<file path="src/rtl/spiker_adapter_pkg.sv">
// Shared definitions for the spike adapter blocks (register bank <-> spiker core).
// Holds the reader FSM encoding, the beat-count helper and default stream widths.
package spiker_adapter_pkg;

  localparam int unsigned DEF_CHUNK_WIDTH = 16;
  localparam int unsigned DEF_STEP_WIDTH  = 16;

  typedef enum logic [1:0] {
    S_IDLE = 2'd0,
    S_SEND = 2'd1,
    S_DONE = 2'd2
  } reader_state_e;

  // Number of CHUNK-wide beats needed to carry n_bits (ceil division).
  function automatic int unsigned n_beats(input int unsigned n_bits, input int unsigned chunk);
    return (n_bits + chunk - 1) / chunk;
  endfunction

endpackage

</file>
<file path="src/rtl/spiker_reader.sv">
// spiker_reader: snapshots the input spike register bank on start and streams
// N_SPIKES bits as CHUNK_WIDTH-bit beats over valid/ready, replaying the same
// snapshot for num_steps_i timesteps.
// Ports:
//   clk_i, rst_ni        clock, async active-low reset
//   test_mode_i          no functional effect
//   spikes_i             flattened reg2hw spike words (word i at [(i+1)*WIDTH-1 -: WIDTH])
//   start_i              single-cycle start; num_steps_i latched with it
//   abort_i              synchronous abort of an active transfer
//   spk_data_o/valid_o/ready_i/last_o/step_o  beat stream to the spiker core
//   busy_o               transfer in progress
//   done_o               one-cycle completion pulse
module spiker_reader
  import spiker_adapter_pkg::*;
#(
  parameter int unsigned WIDTH       = 32,
  parameter int unsigned N_SPIKES    = 784,
  parameter int unsigned N_REG       = 25,
  parameter int unsigned CHUNK_WIDTH = DEF_CHUNK_WIDTH,
  parameter int unsigned STEP_WIDTH  = DEF_STEP_WIDTH
) (
  input  logic                   clk_i,
  input  logic                   rst_ni,
  input  logic                   test_mode_i,
  input  logic [N_REG*WIDTH-1:0] spikes_i,
  input  logic                   start_i,
  input  logic [STEP_WIDTH-1:0]  num_steps_i,
  input  logic                   abort_i,
  output logic [CHUNK_WIDTH-1:0] spk_data_o,
  output logic                   spk_valid_o,
  input  logic                   spk_ready_i,
  output logic                   spk_last_o,
  output logic [STEP_WIDTH-1:0]  spk_step_o,
  output logic                   busy_o,
  output logic                   done_o
);

  localparam int unsigned N_BEATS = n_beats(N_SPIKES, CHUNK_WIDTH);
  localparam int unsigned SNAP_W  = N_BEATS * CHUNK_WIDTH;
  localparam int unsigned BEAT_W  = (N_BEATS > 1) ? $clog2(N_BEATS) : 1;
  localparam logic [BEAT_W-1:0] LAST_BEAT = BEAT_W'(N_BEATS - 1);

  if (N_REG * WIDTH < N_SPIKES) begin : g_size_check
    $error("spiker_reader: N_REG*WIDTH must cover N_SPIKES");
  end

  reader_state_e          r_state;
  logic [SNAP_W-1:0]      r_snapshot;
  logic [BEAT_W-1:0]      r_beat_cnt;
  logic [STEP_WIDTH-1:0]  r_step_cnt;
  logic [STEP_WIDTH-1:0]  r_steps_q;
  logic [CHUNK_WIDTH-1:0] r_data;
  logic                   r_valid;
  logic                   r_last;
  logic [STEP_WIDTH-1:0]  r_step;
  logic                   r_busy;
  logic                   r_done;

  logic [SNAP_W-1:0]      w_spikes_ext;
  logic [BEAT_W-1:0]      w_next_beat;
  logic [CHUNK_WIDTH-1:0] w_next_data;
  logic [CHUNK_WIDTH-1:0] w_first_data;
  logic                   w_hs;
  logic                   w_last_beat;
  logic                   w_last_step;
  logic                   w_unused_ok;

  // Bits above N_SPIKES are zero so the final beat is padded with zeros.
  assign w_spikes_ext = SNAP_W'(spikes_i[N_SPIKES-1:0]);
  assign w_next_beat  = r_beat_cnt + BEAT_W'(1);
  // Beat-select mux: data for the beat after the current one, and beat 0.
  assign w_next_data  = r_snapshot[int'(w_next_beat) * CHUNK_WIDTH +: CHUNK_WIDTH];
  assign w_first_data = r_snapshot[CHUNK_WIDTH-1:0];
  assign w_hs         = r_valid & spk_ready_i;
  assign w_last_beat  = (r_beat_cnt == LAST_BEAT);
  assign w_last_step  = (r_step_cnt == r_steps_q - STEP_WIDTH'(1));
  assign w_unused_ok  = ^{test_mode_i, spikes_i};

  // Single-process FSM; outputs are registered alongside the state so that
  // the presented beat always matches the counters one cycle ahead.
  always_ff @(posedge clk_i or negedge rst_ni) begin
    if (!rst_ni) begin
      r_state    <= S_IDLE;
      r_snapshot <= '0;
      r_beat_cnt <= '0;
      r_step_cnt <= '0;
      r_steps_q  <= '0;
      r_data     <= '0;
      r_valid    <= 1'b0;
      r_last     <= 1'b0;
      r_step     <= '0;
      r_busy     <= 1'b0;
      r_done     <= 1'b0;
    end else begin
      unique case (r_state)
        S_IDLE: begin
          r_done <= 1'b0;
          if (start_i) begin
            r_snapshot <= w_spikes_ext;
            r_steps_q  <= num_steps_i;
            r_beat_cnt <= '0;
            r_step_cnt <= '0;
            r_step     <= '0;
            if (num_steps_i == '0) begin
              r_state <= S_DONE;
              r_done  <= 1'b1;
            end else begin
              r_state <= S_SEND;
              r_valid <= 1'b1;
              r_busy  <= 1'b1;
              r_data  <= w_spikes_ext[CHUNK_WIDTH-1:0];
              r_last  <= (N_BEATS == 1);
            end
          end
        end

        S_SEND: begin
          if (abort_i) begin
            r_state    <= S_IDLE;
            r_valid    <= 1'b0;
            r_busy     <= 1'b0;
            r_last     <= 1'b0;
            r_data     <= '0;
            r_step     <= '0;
            r_beat_cnt <= '0;
            r_step_cnt <= '0;
          end else if (w_hs) begin
            if (!w_last_beat) begin
              r_beat_cnt <= w_next_beat;
              r_data     <= w_next_data;
              r_last     <= (w_next_beat == LAST_BEAT);
            end else if (w_last_step) begin
              r_beat_cnt <= '0;
              r_step_cnt <= '0;
              r_state    <= S_DONE;
              r_valid    <= 1'b0;
              r_busy     <= 1'b0;
              r_last     <= 1'b0;
              r_data     <= '0;
              r_step     <= '0;
              r_done     <= 1'b1;
            end else begin
              // Next timestep starts immediately, no bubble.
              r_beat_cnt <= '0;
              r_step_cnt <= r_step_cnt + STEP_WIDTH'(1);
              r_step     <= r_step_cnt + STEP_WIDTH'(1);
              r_data     <= w_first_data;
              r_last     <= (N_BEATS == 1);
            end
          end
        end

        S_DONE: begin
          r_done  <= 1'b0;
          r_state <= S_IDLE;
        end

        default: begin
          r_state <= S_IDLE;
          r_valid <= 1'b0;
          r_busy  <= 1'b0;
          r_last  <= 1'b0;
          r_done  <= 1'b0;
        end
      endcase
    end
  end

  assign spk_data_o  = r_data;
  assign spk_valid_o = r_valid;
  assign spk_last_o  = r_last;
  assign spk_step_o  = r_step;
  assign busy_o      = r_busy;
  assign done_o      = r_done;

endmodule
</file>
<file path="config.mk">
export PLATFORM = asap7
export DESIGN_NAME = spiker_reader
export DESIGN_NICKNAME = d
export VERILOG_FILES = /design/src/rtl/spiker_adapter_pkg.sv /design/src/rtl/spiker_reader.sv
export SDC_FILE = /design/constraint.sdc
export NUM_CORES = 1
export LEC_CHECK = 0
export ABC_AREA = 1
export BUFFER_PORTS_ARGS = -buffer_cell BUFx2_ASAP7_75t_R
export CORE_MARGIN = 1
export CORE_UTILIZATION = 45
export CORNER = WC
export CTS_CLUSTER_DIAMETER = 30
export DETAILED_ROUTE_END_ITERATION = 8
export GPL_ROUTABILITY_DRIVEN = 0
export PLACE_DENSITY = 0.67
export SLEW_MARGIN = 5
export SYNTH_ARGS = -nofsm -noshare
export SYNTH_HDL_FRONTEND = slang
export SYNTH_SLANG_ARGS = --single-unit
</file>
<file path="constraint.sdc">
# times in ps, capacitances in fF
create_clock -name clk_i -period 760 [get_ports clk_i]
set_clock_uncertainty 15 [all_clocks]
set_input_delay 38 -clock clk_i [delete_from_list [all_inputs] [get_ports clk_i]]
set_output_delay 38 -clock clk_i [all_outputs]
set_load 2 [all_outputs]
</file>
==> results of run 1 <==
## worst max-delay path: cells and delay by family, from the launching register on
kind                   cells  cell delay [ps]
AND/OR/NAND/NOR            2              100
AO/OA/AOI/OAI              5              219
buffers and inverters      2              225
flip-flops                 1              109
## timing repair
action / in CTS / in global routing
hold endpoints to repair: 1066 / 820
setup buffers: 0 / 0
setup endpoints to repair: 0 / 2
hold buffers: 1199 / 1440
## worst paths after layout
check                                        to  slack [ps]          start  depth (start not counted)
worst max-delay path             spk_data_o[12]          20  r_beat_cnt[0]                          9
worst min-delay path            r_snapshot[451]         -27  spikes_i[451]                          5
worst max register to register   spk_data_o[12]          20  r_beat_cnt[0]                          9
worst min register to register    spk_data_o[9]          89  spk_data_o[9]                          2
max in group asynchronous       r_snapshot[143]         444         rst_ni                          8
min in group asynchronous       r_snapshot[140]          15         rst_ni                          5
## sequential cells by signal, summed over array words and instances, names as in the netlist
name	cells
r_snapshot	784
r_beat_cnt	6
spk_data_o	16
r_steps_q	16
busy_o	1
done_o	1
spk_last_o	1
spk_step_o	16
r_state	2
## placed cells by master (no fill, tap or decap), types with 9 or more instances in the layout
cell type and instances:
BUFx2 3542, NOR2x1 889, AO21x1 851, DFFASRHQNx1 843, TIEHIx1 843, AO22x1 177, OR3x1 131, OA22x2 126
INVx1 119, OAI21x1 93, OA211x2 90, AOI21x1 73, NAND2x1 64, BUFx16f 46, BUFx6f 39, BUFx3 29
XOR2x2 28, AND2x2 27, AOI221x1 27, AOI22x1 26, OA21x2 25, OAI22x1 23, AO221x1 20, AND3x1 18
NAND3x1 17, BUFx8 16, BUFx5 15, NOR2x2 14, AOI211x1 9
## power by group through the flow
stage,logic [mW],registers (mW),clock network (mW)
5_1_grt,3.29,2.18,0.832
2_1_floorplan,1.99,2.07,0
4_1_cts,2.72,2.13,0.803
3_5_place_dp,2.38,2.14,0
6_report,3.19,2.16,0.809
3_3_place_gp,2.36,2.14,0
## final cells by class
cell class,count,area [um2]
clock buffer,74,19.3
clock inverter,16,1.69
fill,6080,451
inverter,132,6.14
multi-input combinational,2754,277
sequential,843,320
tap,346,10.1
tie,843,36.9
timing repair buffer,3621,268
## logic make-up after synthesis
logic type	share of synthesized area [%]
compound gates	26.4
xor+xnor	0.846
buf+inv	4.93
flops	50.9
other cells	0.00697
simple gates	16.9
## layer usage
layer  vias to the layer above  routed length (um)  share of wire [%]
M1                       21600                   -                  -
M2                       33600                7090                 29
M3                        6871               12100                 50
M4                         960                3900                 16
M5                           4                1170                4.8
M6                           2                   3              0.012
M7                           -                   2             0.0082
## through the flow
step	hold slack (ps)	area, um2	instances	utilization (%)	power (mW)
after floorplan	-5.25	664	4907	-	4.05
after global placement	47.7	725	5900	52.2	4.50
after detailed placement	47.9	725	5900	52.2	4.52
after CTS	-109	834	7189	60.0	5.66
after global routing	-35.2	939	8629	67.5	6.30
final	-27.3	939	8629	67.5	6.15
==> results.tsv, run 1 <==
metric	value	unit
top cell type by total area after synthesis	DFFASRHQNx1	
prevailing post-synth register cell	DFFASRHQNx1	
Switching Share	37.1	%
CTS tree	built	
CP required	865	ps
WS Path Type	register to register	
Power per Cell Area	6560	nW/um2
ys async rst share	100	%
Startpoint Class	register	
P&R area growth vs syn	49.6	%
DR vias	63000	
DR vias/cell	7.30	
Antenna Nets Post-Route	0	
final worst slack	19.9	ps
Period minus WS final	740	ps
vias in the first global route	48200	
M2 usage in global routing	37.0	%
Max-Cap Viols	0	
# IOs	858	
CTS clk-pin slew, worst paths	31	ps
Tot GR Track Use	16.1	%
Antenna Cells	0	
top post-synthesis cells by area	DFFASRHQNx1 51%, NOR2x1 12%, AO21x1 12%	
Max-slew headroom	8.05	%
P_sw	2.28	mW
Nets	9066	
Routed WL	24.3	mm
GR M3 Demand/Resource	31.9	%
failing checks	negative hold slack	
crit end category	register	
die area	1550	um2
GRT M4 Usage	5.91	%
Commonest cells post-synth	889 x NOR2x1, 851 x AO21x1, 843 x DFFASRHQNx1	
top-area cell type share of the netlist area	50.9	%
Netlist cell types	38	
Setup WS pre-CTS	34.5	ps
maximum clock frequency	1350	MHz
DRC viols	0	
chip height	39.3	um
static leakage	9110	nW
most numerous cell in the Yosys netlist	NOR2x1	
worst vdd ir	4.05	mV
status	complete, but fails checks	
sequential share of the synthesized area	50.9	%
critical path arrival	846	ps
Hold Path Class	input pin to register	
Top Usage Layer GRT	M2	
Critical Path, Cell by Cell	BUFx5 -> BUFx2 -> OR3x1 -> OA211x2 -> AOI221x1 -> OAI21x1 -> AOI21x1 -> NOR2x1 -> AOI21x1	
hpwl dp	15.6	mm
clock sink count	843	
first-pass GRT wire length	30.5	mm
crit path max fanout	56	
sequential share of power	35.1	%
combinational share of power	51.8	%
Num CTS Buffers	49	
Avg Cell Area, Syn	0.154	um2
share of layout cells above drive strength 1	48.9	%
H-Tree Depth	2	
Cell Area, Synth	628	um2
Worst Tran Pin Value	294	ps
largest net degree at the start of global routing	91	
most frequent cell on the critical path	AOI21x1	
DRT iter0 DRCs	1844	
WL/cell	2.82	um
RSZ-0062 raised after global routing	false	
drt first pass iters	4	
Synth Warn #	1	
Hold Slack	-27.3	ps
Internal	3.86	mW
Initial Util	45.1	%
part of the power in the clock network	13.1	%
Root Buffer	BUFx8	
Period Utilization, post-route	97.4	%
clk buf depth	3	
num rows	138	
CP peak stage delay	129	ps
Final Hold Violating Endpoints	682	
number of port buffers	840	
synthesis-stage register bit count	843	
CP max-delay cell	BUFx2	
global route overflow	0	
Core Box Area	1390	um2
DIE WIDTH	39.3	um
Setup TNS	0	ps
Synth Instances	4065	
Clock Latency Late Sink	160	ps
final setup fails	0	
Slew Limit Fails	0	
Note: power is estimated with default switching activity, not from simulation.
==> run 2: changes to the inputs <==
--- a/config.mk
+++ b/config.mk
@@ -7,7 +7,7 @@
 export LEC_CHECK = 0
 export ABC_AREA = 1
 export BUFFER_PORTS_ARGS = -buffer_cell BUFx2_ASAP7_75t_R
-export CORE_MARGIN = 1
+export CORE_MARGIN = 0.75
 export CORE_UTILIZATION = 45
 export CORNER = WC
 export CTS_CLUSTER_DIAMETER = 30
==> constraint.sdc (replaced) <==
# times in ps, capacitances in fF
create_clock -name clk_i -period 760 [get_ports clk_i]
set_clock_uncertainty 15 [all_clocks]
set_input_delay 114 -clock clk_i [delete_from_list [all_inputs] [get_ports clk_i]]
set_output_delay 114 -clock clk_i [all_outputs]
set_load 2 [all_outputs]
==> results.tsv, run 2 (synthesis results as in run 1) <==
metric	value	unit	change
clk buf depth	3		unchanged
Routed WL	21.5	mm	-12%
area of the multi-input gates	277	um2	unchanged
H-Tree Depth	2		unchanged
vias in the first global route	48500		+0.69%
number of port buffers	840		unchanged
commonest non-fill, non-tap cells in the layout	2,474 x BUFx2, 889 x NOR2x1, 851 x AO21x1		
Antenna Cells	0		unchanged
crit end category	register		
chip height	38.8	um	-1.3%
Nets	7995		-12%
Setup TNS	0	ps	unchanged
Slew Limit Fails	0		unchanged
Clock Latency Late Sink	156	ps	-4 ps
maximum clock frequency	1380	MHz	+2.5%
Num CTS Buffers	49		unchanged
DIE WIDTH	38.8	um	-1.3%
DRC viols	0		unchanged
Tot GR Track Use	16.1	%	about the same
fillcell total	6610		+8.7%
num rows	138		unchanged
Storage cell area	320	um2	unchanged
clock sink count	843		unchanged
most common cell after layout, fill and taps aside	BUFx2		
Period minus WS final	722	ps	-17.8 ps
Buf+Inv Stages, Crit Path	3		+1
WL/cell	2.84	um	+0.88%
CP peak stage delay	130	ps	about the same
Power per Cell Area	6350	nW/um2	-3.1%
Root Buffer	BUFx8		
Hold Path Class	input pin to register		
CP max-delay cell	DFFASRHQNx1		
CTS tree	built		
WS Path Type	register to register		
crit path max fanout	54		-3.6%
CP top delay family	simple AND/OR/NAND/NOR gates		
share of layout cells above drive strength 1	41.3	%	-7.6 points
total power	5.46	mW	-11%
Max-slew headroom	19.2	%	+11 points
drt first pass iters	5		+1
largest net degree at the start of global routing	80		-12%
DR vias/cell	7.41		+1.6%
worst vdd ir	3.37	mV	-17%
P&R area growth vs syn	37.1	%	
die area	1510	um2	-2.5%
static leakage	7970	nW	-13%
Antenna Nets Post-Route	0		unchanged
RSZ-0062 raised after global routing	false		
DR vias	56000		-11%
Final Cell Area	860	um2	-8.4%
Core Box Area	1390	um2	unchanged
critical path arrival	819	ps	-26 ps
status	complete, no violations		
Critical Path, Cell by Cell	NOR2x1 -> NAND2x1 -> INVx2 -> BUFx5 -> NAND2x1 -> XOR2x2 -> INVx3 -> OAI21x1 -> OAI21x1 -> AOI21x1 -> NOR2x1 -> AOI21x1		
max reg flops	784		unchanged
CTS clk-pin slew, worst paths	26	ps	-5 ps
Detail Route M4 WL	3.23	mm	-17%
Initial Util	45.1	%	unchanged
Max-Cap Viols	0		unchanged
hpwl dp	14.9	mm	-4.6%
Startpoint Class	register		
Worst Tran Pin Value	259	ps	-35.7 ps
final setup fails	0		unchanged
global route overflow	0		unchanged
DR WL M3	10.5	mm	-14%
Final Hold Violating Endpoints	0		-100%
Biggest register	r_snapshot		
wire length on M2	6.85	mm	-3.3%
first-pass GRT wire length	29.7	mm	-2.6%
Post-DP Area	724	um2	-0.13%
# IOs	858		unchanged
DRT iter0 DRCs	1690		-8.4%
CP required	857	ps	-8 ps
Period Utilization, post-route	95.0	%	-2.3 points
Hold Slack	6.51	ps	+33.9 ps
## run 2: cell count changes in the layout (fill, tap and decap cells not counted), moves of 3 or more
cell,change
BUFx2,-1068
BUFx6f,-6
BUFx5,+5
BUFx8,-5
BUFx3,-3
INVx4,+3
## run 2: what timing repair did
| action | 4_1_cts | 5_1_grt |
|---|---|---|
| hold buffers | 1198 | 378 |
| hold endpoints to repair | 841 | 203 |
| setup endpoints to repair | 0 | 7 |
| setup buffers | 0 | 1 |
## run 2: final timing paths
kind | to | slack, ps | start | cells after the start
max | spk_data_o[11] | 38 | r_beat_cnt[1] | 12
min | r_snapshot[132] | 7 | spikes_i[132] | 3
max reg2reg | spk_data_o[11] | 38 | r_beat_cnt[1] | 12
min reg2reg | spk_data_o[4] | 87 | spk_data_o[4] | 2
max in group asynchronous | r_snapshot[610] | 535 | rst_ni | 4
min in group asynchronous | r_snapshot[433] | 7 | rst_ni | 3
## run 2: power by group
group / total [mW] / switching, mW / internal, mW
Combinational: 2.54 / 1.29 / 1.24
Sequential: 2.12 / 0.381 / 1.74
Clock: 0.804 / 0.383 / 0.420
Total: 5.46 / 2.06 / 3.40
## run 2: metrics by stage
stage | setup slack [ps] | utilization, % | std cells
after detailed placement | 43.3 | 52.1 | 5891
after global placement | 52.9 | 52.1 | 5891
after CTS | 23.9 | 59.9 | 7180
after global routing | 16.3 | 61.9 | 7559
after floorplan | 137 | - | 4907
final | 37.7 | 61.9 | 7559
## run 2: layer usage
metal | part of all wire (%) | global-route usage, %
M2 | 32 | 37.0
M3 | 49 | 32.5
M5 | 4.2 | 4.21
M6 | 0.0093 | 0.0163
M4 | 15 | 5.55
M7 | 0.084 | 0.0620
## run 2: area by class of cell
class	count	area share, %
well taps	346	1.17
multi-input cells	2754	32.2
flip-flops and latches	843	37.1
tie cells	843	4.29
clock buffers	70	2.19
clock inverters	21	0.251
inverters	132	0.715
repair buffers	2550	22.0
## run 2: tightest hold or removal path: stages
cell,delay [ps]
BUFx2,26
BUFx2,28
AO21x1,30
==> run 3: changes to the inputs <==
--- a/config.mk
+++ b/config.mk
@@ -5,7 +5,7 @@
 export SDC_FILE = /design/constraint.sdc
 export NUM_CORES = 1
 export LEC_CHECK = 0
-export ABC_AREA = 1
+export ABC_AREA = 0
 export BUFFER_PORTS_ARGS = -buffer_cell BUFx2_ASAP7_75t_R
 export CORE_MARGIN = 0.75
 export CORE_UTILIZATION = 45
==> results.tsv, run 3 <==
metric	value	unit	change
Worst Setup EP	spk_data_o[10]		
WS Path Type	register to register		
Netlist cell types	41		+7.9%
ys async rst share	100	%	unchanged
CTS resizes	0		
Avg Cell Area, Syn	0.153	um2	-0.71%
Num CTS Buffers	49		unchanged
Hold Path Class	input pin to register		
Detail Route M4 WL	3.14	mm	-2.9%
most common cell after layout, fill and taps aside	BUFx2		
chip height	38.8	um	unchanged
final setup fails	0		unchanged
WL/cell	2.76	um	-2.8%
Synth Instances	4094		+0.71%
Core Box Area	1390	um2	unchanged
CP required	854	ps	-3 ps
crit path max fanout	20		-63%
Critical Path, Cell by Cell	BUFx2 -> AND2x2 -> BUFx6f -> AO222x2 -> OA31x2 -> OR4x1 -> AND4x1 -> OA221x2 -> AOI22x1		
Placed Cells	5919		+0.48%
wire length on M2	6.65	mm	-2.9%
top cell type by total area after synthesis	DFFASRHQNx1		
Initial Util	45.1	%	about the same
critical path arrival	828	ps	+8 ps
DIE WIDTH	38.8	um	unchanged
worst vdd ir	3.23	mV	-4.1%
CP peak stage delay	131	ps	about the same
Synth Warn #	1		unchanged
Root Buffer	BUFx8		
Antenna Cells	0		unchanged
Startpoint Class	register		
first-pass GRT wire length	29.3	mm	-1.5%
Worst Tran Pin Value	270	ps	+11.7 ps
DR vias/cell	7.39		-0.25%
CP top delay family	compound AO/OA/AOI/OAI gates		
vias in the first global route	47900		-1.3%
most numerous cell in the Yosys netlist	AO21x1		
max reg flops	784		unchanged
H-Tree Depth	2		unchanged
CTS clk-pin slew, worst paths	33	ps	+7 ps
Cell Count, Final, Fillers Out	7578		+0.25%
clock sink count	843		unchanged
Cell Area, Synth	628	um2	about the same
number of port buffers	840		unchanged
Tot GR Track Use	15.8	%	-0.31 points
Period minus WS final	733	ps	+11.1 ps
DRC viols	0		unchanged
share of layout cells above drive strength 1	45.4	%	+4.1 points
DR vias	56000		+0.0054%
DR WL M3	10.3	mm	-1.8%
global route overflow	0		unchanged
clk buf depth	3		unchanged
Period Utilization, post-route	96.5	%	+1.5 points
status	complete, no violations		
largest net degree at the start of global routing	81		+1.3%
synthesis-stage register bit count	843		unchanged
static leakage	8320	nW	+4.4%
Slew Limit Fails	0		unchanged
P&R area growth vs syn	37.0	%	about the same
Crit Reg-Reg Startpoint	r_beat_cnt[2]		
drt first pass iters	4		-1
CP max-delay cell	DFFASRHQNx1		
die area	1510	um2	unchanged
Worst R2R Setup Slack	27	ps	-11 ps
sequential share of the synthesized area	50.9	%	about the same
Power per Cell Area	5990	nW/um2	-5.7%
DRT iter0 DRCs	1612		-4.6%
prevailing post-synth register cell	DFFASRHQNx1		
Worst setup startpoint	r_beat_cnt[2]		
Levels on crit path	9		-3
Max-slew headroom	15.5	%	-3.7 points
final worst slack	26.6	ps	-11.1 ps
RSZ-0062 raised after global routing	false		
Buf+Inv Stages, Crit Path	2		-1
Setup TNS	0	ps	unchanged
hpwl dp	15.0	mm	+0.21%
Max-Cap Viols	0		unchanged
Worst R2R Path Depth	9		-3
commonest non-fill, non-tap cells in the layout	2,471 x BUFx2, 901 x AO21x1, 843 x DFFASRHQNx1, 843 x TIEHIx1, 813 x NOR2x1		
fillcell total	6659		+0.74%
Routed WL	20.9	mm	-2.5%
Antenna Nets Post-Route	0		unchanged
maximum clock frequency	1360	MHz	-1.5%
Commonest cells post-synth	901 x AO21x1, 843 x DFFASRHQNx1, 813 x NOR2x1		
Clock Latency Late Sink	158	ps	+2 ps
Nets	8013		+0.23%
Setup WS pre-CTS	21.6	ps	-21.7 ps
Biggest register	r_snapshot		
crit end category	register		
RR Endpoint	spk_data_o[10]		
CTS tree	built		
top-area cell type share of the netlist area	50.9	%	about the same
# IOs	858		unchanged
num rows	138		unchanged
top post-synthesis cells by area	DFFASRHQNx1 51%, AO21x1 13%, NOR2x1 11%		
Final Hold Violating Endpoints	0		unchanged
## run 3: changes by cell type after synthesis, moves of 41 or more
| cell | delta |
|---|---|
| OR2x2 | +70 |
| OAI21x1 | -71 |
| AO222x2 | +41 |
| OA211x2 | -70 |
| AO22x1 | -163 |
| AND3x1 | +72 |
| AOI21x1 | -68 |
| INVx1 | -66 |
| AND2x2 | +137 |
| AO21x1 | +50 |
| NOR2x1 | -76 |
| OA21x2 | +167 |
| OA22x2 | -84 |
| OR4x1 | +50 |
## run 3: kinds of logic (layout without fill, tap and decap cells)
| logic type | Yosys count | after routing | share of synthesized area [%] |
|---|---|---|---|
| flip-flops | 843 | 843 | 50.9 |
| other | 1 | 843 | 0.00697 |
| AO/OA/AOI/OAI | 1415 | 1415 | 23.8 |
| XOR/XNOR | 36 | 36 | 0.925 |
| AND/OR/NAND/NOR | 1395 | 1395 | 19.9 |
| buffers and inverters | 404 | 2700 | 4.49 |
## run 3: metal layers
| metal | GRT usage, % | up-vias |
|---|---|---|
| M7 | 0 | - |
| M6 | 0 | 0 |
| M5 | 4.19 | 2 |
| M4 | 5.24 | 707 |
| M3 | 31.9 | 5196 |
| M2 | 36.4 | 30500 |
| M1 | - | 19600 |
## run 3: worst reg2reg max path: stages (launching register included)
cell and delay, ps:
DFFASRHQNx1 131, BUFx2 65, AND2x2 71, BUFx6f 67
AO222x2 85, OA31x2 41, OR4x1 76, AND4x1 50
OA221x2 62, AOI22x1 25
## run 3: area by class of cell
type	count	area, um2	share of cell area (%)
clock inverter	20	1.76	0.205
tie	843	36.9	4.29
sequential	843	320	37.2
multi-input combinational	2846	280	32.6
inverter	59	2.68	0.312
timing repair buffer	2549	190	22.1
tap	346	10.1	1.17
clock buffer	72	19.0	2.21
## run 3: power by group
part	internal (mW)	switching (mW)	total (mW)
clock network	0.422	0.379	0.802
registers	1.74	0.390	2.13
logic	1.16	1.05	2.21
total	3.32	1.82	5.15
## run 3: through the flow
step / instance area [um2] / hold WS, ps / utilization [%] / power, mW
finish: 860 / 4.99 / 61.8 / 5.15
global route: 860 / 0.0759 / 61.8 / 5.29
CTS: 833 / -30.3 / 59.9 / 5.08
detailed placement: 725 / 69.4 / 52.1 / 4.20
global placement: 725 / 68.7 / 52.1 / 4.18
floorplan: 664 / 64.1 / - / 3.82
## run 3: how the worst min path moves through the flow
stage                        startpoint         endpoint  slack (ps)  cells after the start
after CTS                   spikes_i[5]    r_snapshot[5]         -30                      2
final                     spikes_i[606]  r_snapshot[606]           5                      3
after detailed placement  spk_data_o[0]    spk_data_o[0]          69                      1
after floorplan              spk_last_o       spk_last_o          64                      1
after global routing      spikes_i[241]  r_snapshot[241]        0.08                      3
after global placement    spk_data_o[3]    spk_data_o[3]          69                      1
## run 3: timing repair
item                                    4_1_cts  5_1_grt
endpoints found under the setup margin        0       10
hold endpoints to repair                    855      202
setup buffers                                 0        2
hold buffers                               1203      362
